`src/rtl/fifo_uart_pkg.sv`:
```
// Shared types and constants for the FIFO-fed UART transmitter.
// State encoding, frame geometry and default bit period.
package fifo_uart_pkg;

  localparam int CLKS_PER_BIT_DEF = 868;
  localparam int DATA_BITS = 8;
  localparam int FRAME_BITS = 10;

  typedef enum logic [2:0] {
    S_IDLE  = 3'd0,
    S_FETCH = 3'd1,
    S_LOAD  = 3'd2,
    S_START = 3'd3,
    S_DATA  = 3'd4,
    S_STOP  = 3'd5
  } state_t;

endpackage

```
`src/rtl/baud_tick.sv`:
```
// Bit-period counter: counts 0..CLKS_PER_BIT-1 while en is high.
// Ports: clk, reset (sync, high), clear, en in; tick out on last count.
module baud_tick #(
  parameter int CLKS_PER_BIT = 868
) (
  input  logic clk,
  input  logic reset,
  input  logic clear,
  input  logic en,
  output logic tick
);

  localparam int CNT_W = $clog2(CLKS_PER_BIT);
  localparam logic [CNT_W-1:0] LAST =
    CNT_W'(CLKS_PER_BIT - 1);

  logic [CNT_W-1:0] cnt;

  assign tick = en && (cnt == LAST);

  always_ff @(posedge clk) begin
    if (reset) begin
      cnt <= '0;
    end else if (clear) begin
      cnt <= '0;
    end else if (en) begin
      if (tick) cnt <= '0;
      else      cnt <= cnt + 1'b1;
    end
  end

endmodule

```
`src/rtl/fifo_uart_tx.sv`:
```
// Drains a byte FIFO and sends each byte as an 8N1 UART frame.
// Ports: clk, reset, enable, fifo_empty, fifo_dout in;
//        fifo_rden, tx, busy, tx_done out.
module fifo_uart_tx
  import fifo_uart_pkg::*;
#(
  parameter int CLKS_PER_BIT = CLKS_PER_BIT_DEF
) (
  input  logic       clk,
  input  logic       reset,
  input  logic       enable,
  input  logic       fifo_empty,
  input  logic [7:0] fifo_dout,
  output logic       fifo_rden,
  output logic       tx,
  output logic       busy,
  output logic       tx_done
);

  state_t     state;
  state_t     state_n;
  logic [7:0] shift;
  logic [2:0] bit_idx;
  logic [2:0] bit_idx_n;
  logic       tx_n;
  logic       on_line;
  logic       tick;

  // The counter only runs while a bit is on the line, so it is
  // already zero when START is entered from LOAD.
  assign on_line = (state == S_START) ||
                   (state == S_DATA)  ||
                   (state == S_STOP);

  baud_tick #(
    .CLKS_PER_BIT(CLKS_PER_BIT)
  ) u_baud (
    .clk  (clk),
    .reset(reset),
    .clear(!on_line),
    .en   (on_line),
    .tick (tick)
  );

  assign fifo_rden = (state == S_FETCH);
  assign busy      = (state != S_IDLE);
  assign tx_done   = (state == S_STOP) && tick;

  always_comb begin
    state_n   = state;
    bit_idx_n = bit_idx;
    unique case (state)
      S_IDLE: begin
        if (enable && !fifo_empty) state_n = S_FETCH;
      end
      S_FETCH: state_n = S_LOAD;
      S_LOAD:  state_n = S_START;
      S_START: begin
        if (tick) begin
          state_n   = S_DATA;
          bit_idx_n = '0;
        end
      end
      S_DATA: begin
        if (tick) begin
          if (bit_idx == 3'(DATA_BITS - 1)) state_n = S_STOP;
          else bit_idx_n = bit_idx + 1'b1;
        end
      end
      S_STOP: begin
        if (tick) state_n = S_IDLE;
      end
      default: state_n = S_IDLE;
    endcase
  end

  // tx is registered from the next state so the line level lines
  // up with the state register cycle for cycle.
  always_comb begin
    tx_n = 1'b1;
    case (state_n)
      S_START: tx_n = 1'b0;
      S_DATA:  tx_n = shift[bit_idx_n];
      default: tx_n = 1'b1;
    endcase
  end

  always_ff @(posedge clk) begin
    if (reset) begin
      state   <= S_IDLE;
      tx      <= 1'b1;
      shift   <= '0;
      bit_idx <= '0;
    end else begin
      state   <= state_n;
      tx      <= tx_n;
      bit_idx <= bit_idx_n;
      if (state == S_LOAD) shift <= fifo_dout;
    end
  end

endmodule

```
`config.mk`:
```
export PLATFORM = ihp-sg13g2
export DESIGN_NAME = fifo_uart_tx
export DESIGN_NICKNAME = d
export VERILOG_FILES = /design/src/rtl/fifo_uart_pkg.sv /design/src/rtl/baud_tick.sv /design/src/rtl/fifo_uart_tx.sv
export SDC_FILE = /design/constraint.sdc
export NUM_CORES = 1
export LEC_CHECK = 0
export BUFFER_PORTS_ARGS = -buffer_cell sg13g2_buf_2
export CAP_MARGIN = 20
export CORE_MARGIN = 30
export CORE_UTILIZATION = 30
export CTS_BUF_LIST = sg13g2_buf_4
export CTS_CLUSTER_SIZE = 6
export DETAILED_ROUTE_END_ITERATION = 6
export PLACE_DENSITY = 0.48
export SYNTH_ARGS = -nofsm -noshare
export SYNTH_HDL_FRONTEND = slang
export SYNTH_HIERARCHICAL = 1
export SYNTH_SLANG_ARGS = --single-unit
```
`constraint.sdc`:
```
create_clock -name clk -period 3.5 [get_ports clk]
set_clock_uncertainty 0.2 [all_clocks]
set_input_delay 0.35 -clock clk [delete_from_list [all_inputs] [get_ports clk]]
set_output_delay 0.35 -clock clk [all_outputs]
set_load 0.05 [all_outputs]
```
==> flow_summary.json, run 1 <==
{
  "grt_max_degree": 9,
  "finalWirelength_microns": 3900,
  "seq_area_frac_synth_pct": 49.2,
  "ys_types": 28,
  "placementRows": 24,
  "fin_nets": 215,
  "synth.area.top_cells": "dfrbpq_1, nand2_1, nor2_1",
  "cts_buffers": 5,
  "path_depth": 11,
  "track_usage_pct": 2.55,
  "max-cap-violations": 0,
  "num_vias": 1082,
  "dp_cells": 196,
  "fin_ws_ns": 1.07,
  "setup_viol": 0,
  "cts_resized": 0,
  "status": "finished clean",
  "post-dp-hpwl_microns": 3150,
  "h-tree-depth": 2,
  "clk_latency_ns": 0.19,
  "cp_data_required_time_ns": 3.37,
  "path_buf_inv": 1,
  "chipHeight_microns": 151,
  "rsz0062_at_grt": "no",
  "grt_overflow": 0,
  "min_period_ns": 2.43,
  "drv_fanout": 0,
  "io_buffer_count": 15,
  "synthFlopType": "dfrbpq_1",
  "worstSetupPathType": "flip-flop to flip-flop",
  "worstMarginPinSlew_ns": 0.377,
  "yosysWarnings": 4,
  "whs_path_depth": 1,
  "worstPathCellList": "buf_1 > nor2b_1 > a21o_1 > nand3_1 > or4_1 > nor2_1 > a21oi_1 > a221oi_1 > mux4_1 > mux2_1 > a22oi_1",
  "antenna_found_initial": 0,
  "dpl_cell_area_sq_um": 2770,
  "finalCritPeriodShare_pct": 69.4,
  "post-cts-setup-buffers": 0,
  "wl_per_cell_microns": 19.1,
  "syn_to_final_growth_pct": 14.7,
  "crit_fanout": 8,
  "ys_ff_latch": 25,
  "yosys.area.top_type": "dfrbpq_1",
  "rr_worst_depth": 11,
  "syn-mean-instance-area_sq_um": 15.9,
  "die_w_microns": 151,
  "fin_cells": 204,
  "syn_inst": 157,
  "grt_pass1_vias": 1109,
  "rrSetupSlack_ns": 1.07,
  "arrival_ns": 2.30,
  "tap-cell-count": 0,
  "endpoint_kind": "flip-flop",
  "dieArea_sq_um": 22800,
  "path_clk_slew_ns": 0.05,
  "hold_violations": 0,
  "r2r_end": "tx",
  "place_ws_ns": 1.08,
  "antenna_left": 0,
  "io_pins": 16,
  "cts_hold_buf": 0,
  "holdPathEnd": "state[1]",
  "antenna_cells": 0,
  "crit_family": "simple AND/OR/NAND/NOR gates",
  "slew_headroom_pct": 85.0,
  "post-route-cell-area_sq_um": 2860,
  "hold_path.class": "flip-flop to flip-flop",
  "cts_sinks": 25,
  "drive_above_1_share_pct": 11.3,
  "via_per_inst": 5.30,
  "cts_buffer_depth": 2,
  "utilization_pct": 34.7,
  "fill_cells": 561,
  "max_freq_ghz": 0.412,
  "leakagePower_nw": 339,
  "max_stage_delay_ns": 0.32,
  "syn_area_sq_um": 2490,
  "powerDensity_nw_per_um2": 192,
  "tns_ns": 0,
  "power_mw": 0.547,
  "slowest_stage": "mux4_1",
  "grt_pass1_wl_microns": 6280,
  "startpoint_type": "flip-flop",
  "r2r-start": "state[2]",
  "hold_path_startpoint": "state[2]",
  "drc_errors": 0,
  "cts_tree": "done",
  "gp_congestion": 0.486,
  "drtPass1Iterations": 4,
  "initial_utilization_pct": 30.2,
  "drv_slew": 0,
  "fp.coreArea_sq_um": 8230,
  "peakVddDrop_v": 0.00183,
  "cts-root-buf": "buf_4",
  "holdWs_ns": 0.0716,
  "netlist.area_leader.share_pct": 49.2,
  "drt_iter0_drc": 43
}
[flip-flops by register name, summed over array words and instances (netlist names)]
name	flops
u_baud/cnt	10
bit_idx	3
tx	1
state	3
shift	8
[placed cells by master (no fill, tap or decap), drive strengths merged, types with 2 or more instances in the layout]
cell type / Yosys / routed
a22oi: 3 / 3
a21oi: 11 / 11
and2: 3 / 3
nor2b: 7 / 7
mux4: 2 / 2
buf: 4 / 25
tiehi: 2 / 25
a21o: 2 / 2
or2: 2 / 2
nor3: 5 / 5
nand2b: 7 / 7
xor2: 5 / 5
nor2: 22 / 22
inv: 12 / 15
o21ai: 5 / 5
xnor2: 5 / 5
nand3: 4 / 4
nand2: 23 / 23
dfrbpq: 25 / 25
nand4: 4 / 4
[cell families after synthesis]
logic type      count (synthesis)  synth area share (%)
simple gates                   79                  26.8
compound gates                 22                  8.74
other cells                     2                 0.583
mux                             3                  3.79
xor+xnor                       10                  5.83
flops                          25                  49.2
buf+inv                        16                  5.10
[layout make-up]
class | count | area [sq um] | area share, %
Sequential cell | 25 | 1220 | 42.9
Multi-Input combinational cell | 114 | 1120 | 39.3
Tie cell | 25 | 181 | 6.35
Timing Repair Buffer | 20 | 172 | 6.04
Clock buffer | 5 | 72.6 | 2.54
Inverter | 12 | 65.3 | 2.29
Clock inverter | 3 | 16.3 | 0.572
[cells in the mapped netlist (all sizes together), types with 3 or more instances]
| master | n |
|---|---|
| dfrbpq | 25 |
| nand2 | 23 |
| nor2 | 22 |
| inv | 12 |
| a21oi | 11 |
| nand2b | 7 |
| nor2b | 7 |
| nor3 | 5 |
| o21ai | 5 |
| xnor2 | 5 |
| xor2 | 5 |
| buf | 4 |
| nand3 | 4 |
| nand4 | 4 |
| a22oi | 3 |
| and2 | 3 |
[worst max path at each step]
stage	from	end	slack, ns
finish	state[2]	tx	1.07
global route	state[2]	tx	0.89
CTS	state[2]	tx	1.06
detailed placement	state[2]	tx	1.08
global placement	state[2]	tx	1.16
floorplan	state[1]	tx	1.33
[metal layers]
| metal | track usage [%] | wire, microns | vias to the layer above |
|---|---|---|---|
| Metal3 | 4.47 | 1840 | 16 |
| Metal5 | 0 | 0 | - |
| Metal2 | 5.89 | 2010 | 461 |
| Metal1 | - | - | 605 |
| Metal4 | 0 | 58 | 0 |
[power by group]
part	total (mW)	switching (mW)	internal, mW
logic	0.0359	0.0224	0.0135
clock network	0.116	0.0601	0.0553
registers	0.396	0.00282	0.393
total	0.547	0.0853	0.461
[worst reg2reg max path: cells and delay by family, from the launching register on]
family | cells | stage delay, ns
AND/OR/NAND/NOR | 4 | 0.69
AO/OA/AOI/OAI | 4 | 0.66
multiplexers | 2 | 0.44
flip-flops | 1 | 0.19
buffers and inverters | 1 | 0.14
Note: power is estimated with default switching activity, not from simulation.
==> run 2, diff against run 1 <==
- ABC_AREA: unset -> 1
- clock period: 3.5 -> 2.5 ns (I/O delays scaled with it)
==> run 2 against run 1 <==
Compared with the run above:
- clock power increased by 50%
- sequential cell count unchanged
- register-to-register slack worse by 0.78 ns
- critical endpoint unchanged
==> flow_summary.json, run 2 <==
{
  "arrival_ns": 2.10,
  "drc_errors": 0,
  "yosysWarnings": 4,
  "syn_inst": 180,
  "post-dp-hpwl_microns": 3450,
  "startpoint_type": "flip-flop",
  "antenna_cells": 0,
  "die_w_microns": 150,
  "finalWirelength_microns": 4380,
  "clk_latency_ns": 0.20,
  "syn_area_sq_um": 2460,
  "final_cell_mix": "inv_1, dfrbpq_1, tiehi",
  "slew_headroom_pct": 90.9,
  "fill_cells": 549,
  "setup_viol": 0,
  "place_ws_ns": 0.294,
  "initial_utilization_pct": 31.3,
  "grt_pass1_vias": 1238,
  "syn-mean-instance-area_sq_um": 13.6,
  "yosys-top-cells-count": "inv_1, dfrbpq_1, nand2_1, nor2_1, nand3_1",
  "tns_ns": 0,
  "status": "finished clean",
  "antenna_left": 0,
  "seqPwrFrac_pct": 71.1,
  "drtPass1Iterations": 4,
  "rsz0062_at_grt": "no",
  "placementRows": 23,
  "yosys.area.top_type": "dfrbpq_1",
  "endpoint_kind": "flip-flop",
  "peakVddDrop_v": 0.00192,
  "num_vias": 1129,
  "synthFlopType": "dfrbpq_1",
  "leakagePower_nw": 313,
  "ys_types": 20,
  "grt_overflow": 0,
  "pwr-share-clk_pct": 22.2,
  "power_switching_mw": 0.136,
  "top_regs": "u_baud/cnt x10, shift x8",
  "crit_fanout": 6,
  "powerDensity_nw_per_um2": 275,
  "fin_cells": 227,
  "grt_max_degree": 9,
  "via_per_inst": 4.97,
  "max-cap-violations": 0,
  "cts_tree": "done",
  "finalCritPeriodShare_pct": 88.5,
  "top_register": "u_baud/cnt",
  "tap-cell-count": 0,
  "post-cts-setup-buffers": 0,
  "fin_ws_ns": 0.288,
  "largest_reg_flops": 10,
  "synth.area.top_cells": "dfrbpq_1, inv_1, nand3_1",
  "drv_slew": 0,
  "track_usage_pct": 2.95,
  "drive_above_1_share_pct": 12.8,
  "drv_fanout": 0,
  "fin_nets": 238,
  "hold_violations": 0,
  "final_common_cell": "inv_1",
  "worstSetupPathType": "flip-flop to flip-flop",
  "h-tree-depth": 2,
  "cts-root-buf": "buf_4",
  "cts_hold_buf": 0,
  "netlist.area_leader.share_pct": 49.9,
  "cts_sinks": 25,
  "cts_buffers": 5,
  "grt_pass1_wl_microns": 7310,
  "drt_iter0_drc": 28,
  "max_stage_delay_ns": 0.22,
  "synth.most_common_cell": "inv_1",
  "worstMarginPinSlew_ns": 0.227,
  "min_period_ns": 2.21,
  "slowest_stage": "dfrbpq_1",
  "gp_congestion": 0.487,
  "hold_path.class": "primary input to flip-flop",
  "power_mw": 0.785,
  "syn_to_final_growth_pct": 16.2,
  "io_pins": 16,
  "dp_cells": 219,
  "antenna_found_initial": 0,
  "dieArea_sq_um": 22600,
  "fp.coreArea_sq_um": 7850,
  "max_freq_ghz": 0.452,
  "switching_share_pct": 17.3,
  "cts_resized": 0,
  "internal_power_mw": 0.649,
  "seq_area_frac_synth_pct": 49.9,
  "pwr-share-comb_pct": 6.7,
  "chipHeight_microns": 150,
  "path_clk_slew_ns": 0.05,
  "worstPathCellList": "nor2_1 > nand2_2 > nand2_1 > nor2_1 > inv_1 > nand2_1 > nor2_1 > nand3_1 > inv_1 > inv_1 > o21ai_1 > o21ai_1 > nor3_1 > nand2_1 > inv_1 > nand3_1 > nand2_1",
  "wl_per_cell_microns": 19.3,
  "cp_data_required_time_ns": 2.39,
  "crit_family": "simple AND/OR/NAND/NOR gates",
  "io_buffer_count": 15,
  "path_buf_inv": 4,
  "ys_ff_latch": 25,
  "cts_buffer_depth": 2
}
## run 2: cell count changes after synthesis, sizes merged, moves of 5 or more
cell / before / now
a21oi: 11 / 17
inv: 12 / 35
nand2b: 7 / 2
nand3: 4 / 19
nor2b: 7 / 1
nor3: 5 / 10
o21ai: 5 / 12
## run 2: worst paths after layout
| check | cells after the start | slack (ns) | startpoint | end |
|---|---|---|---|---|
| max | 17 | 0.29 | state[1] | tx |
| min | 3 | 0.06 | fifo_dout[2] | shift[2] |
| max reg2reg | 17 | 0.29 | state[1] | tx |
| min reg2reg | 2 | 0.10 | shift[5] | shift[5] |
## run 2: final cells by class
cell class / instances / area [sq um] / area share [%]
clock buffers: 5 / 72.6 / 2.54
clock inverters: 3 / 16.3 / 0.572
multi-input cells: 116 / 1010 / 35.3
tie cells: 25 / 181 / 6.35
repair buffers: 18 / 158 / 5.53
inverters: 35 / 194 / 6.80
flip-flops and latches: 25 / 1220 / 42.9
## run 2: power groups by stage
stage | registers, mW | clock network, mW | logic (mW)
3_3_place_gp | 0.566 | 0 | 0.0537
5_1_grt | 0.558 | 0.198 | 0.0611
6_report | 0.558 | 0.174 | 0.0529
4_1_cts | 0.558 | 0.182 | 0.0540
2_1_floorplan | 0.567 | 0 | 0.0338
3_5_place_dp | 0.567 | 0 | 0.0536
## run 2: per-stage QoR
stage	instance area (sq um)	hold WS [ns]	utilization (%)
detailed placement	2770	0.0889	35.3
floorplan	2620	0.0696	-
global placement	2770	0.0836	35.3
CTS	2860	0.0462	36.4
global route	2860	0.0528	36.4
finish	2860	0.0568	36.4
## run 2: layer usage
| metal | up-vias | routed length, microns | global-route usage (%) |
|---|---|---|---|
| Metal2 | 462 | 2290 | 6.87 |
| Metal4 | 0 | 36 | 0 |
| Metal3 | 8 | 2050 | 5.13 |
| Metal5 | - | 0 | 0 |
| Metal1 | 659 | - | - |
## run 2: logic make-up (layout without fill, tap and decap cells)
family / count (synthesis) / count (layout) / share of synthesized area, %
compound gates: 29 / 29 / 10.7
other cells: 2 / 25 / 0.591
simple gates: 84 / 84 / 28.6
buf+inv: 37 / 61 / 8.49
flops: 25 / 25 / 49.9
xor+xnor: 3 / 3 / 1.77
## run 2: tightest hold or removal path, delay by kind of cell
kind	cells	cell delay (ns)
buffers and inverters	1	0.06
AO/OA/AOI/OAI	2	0.11
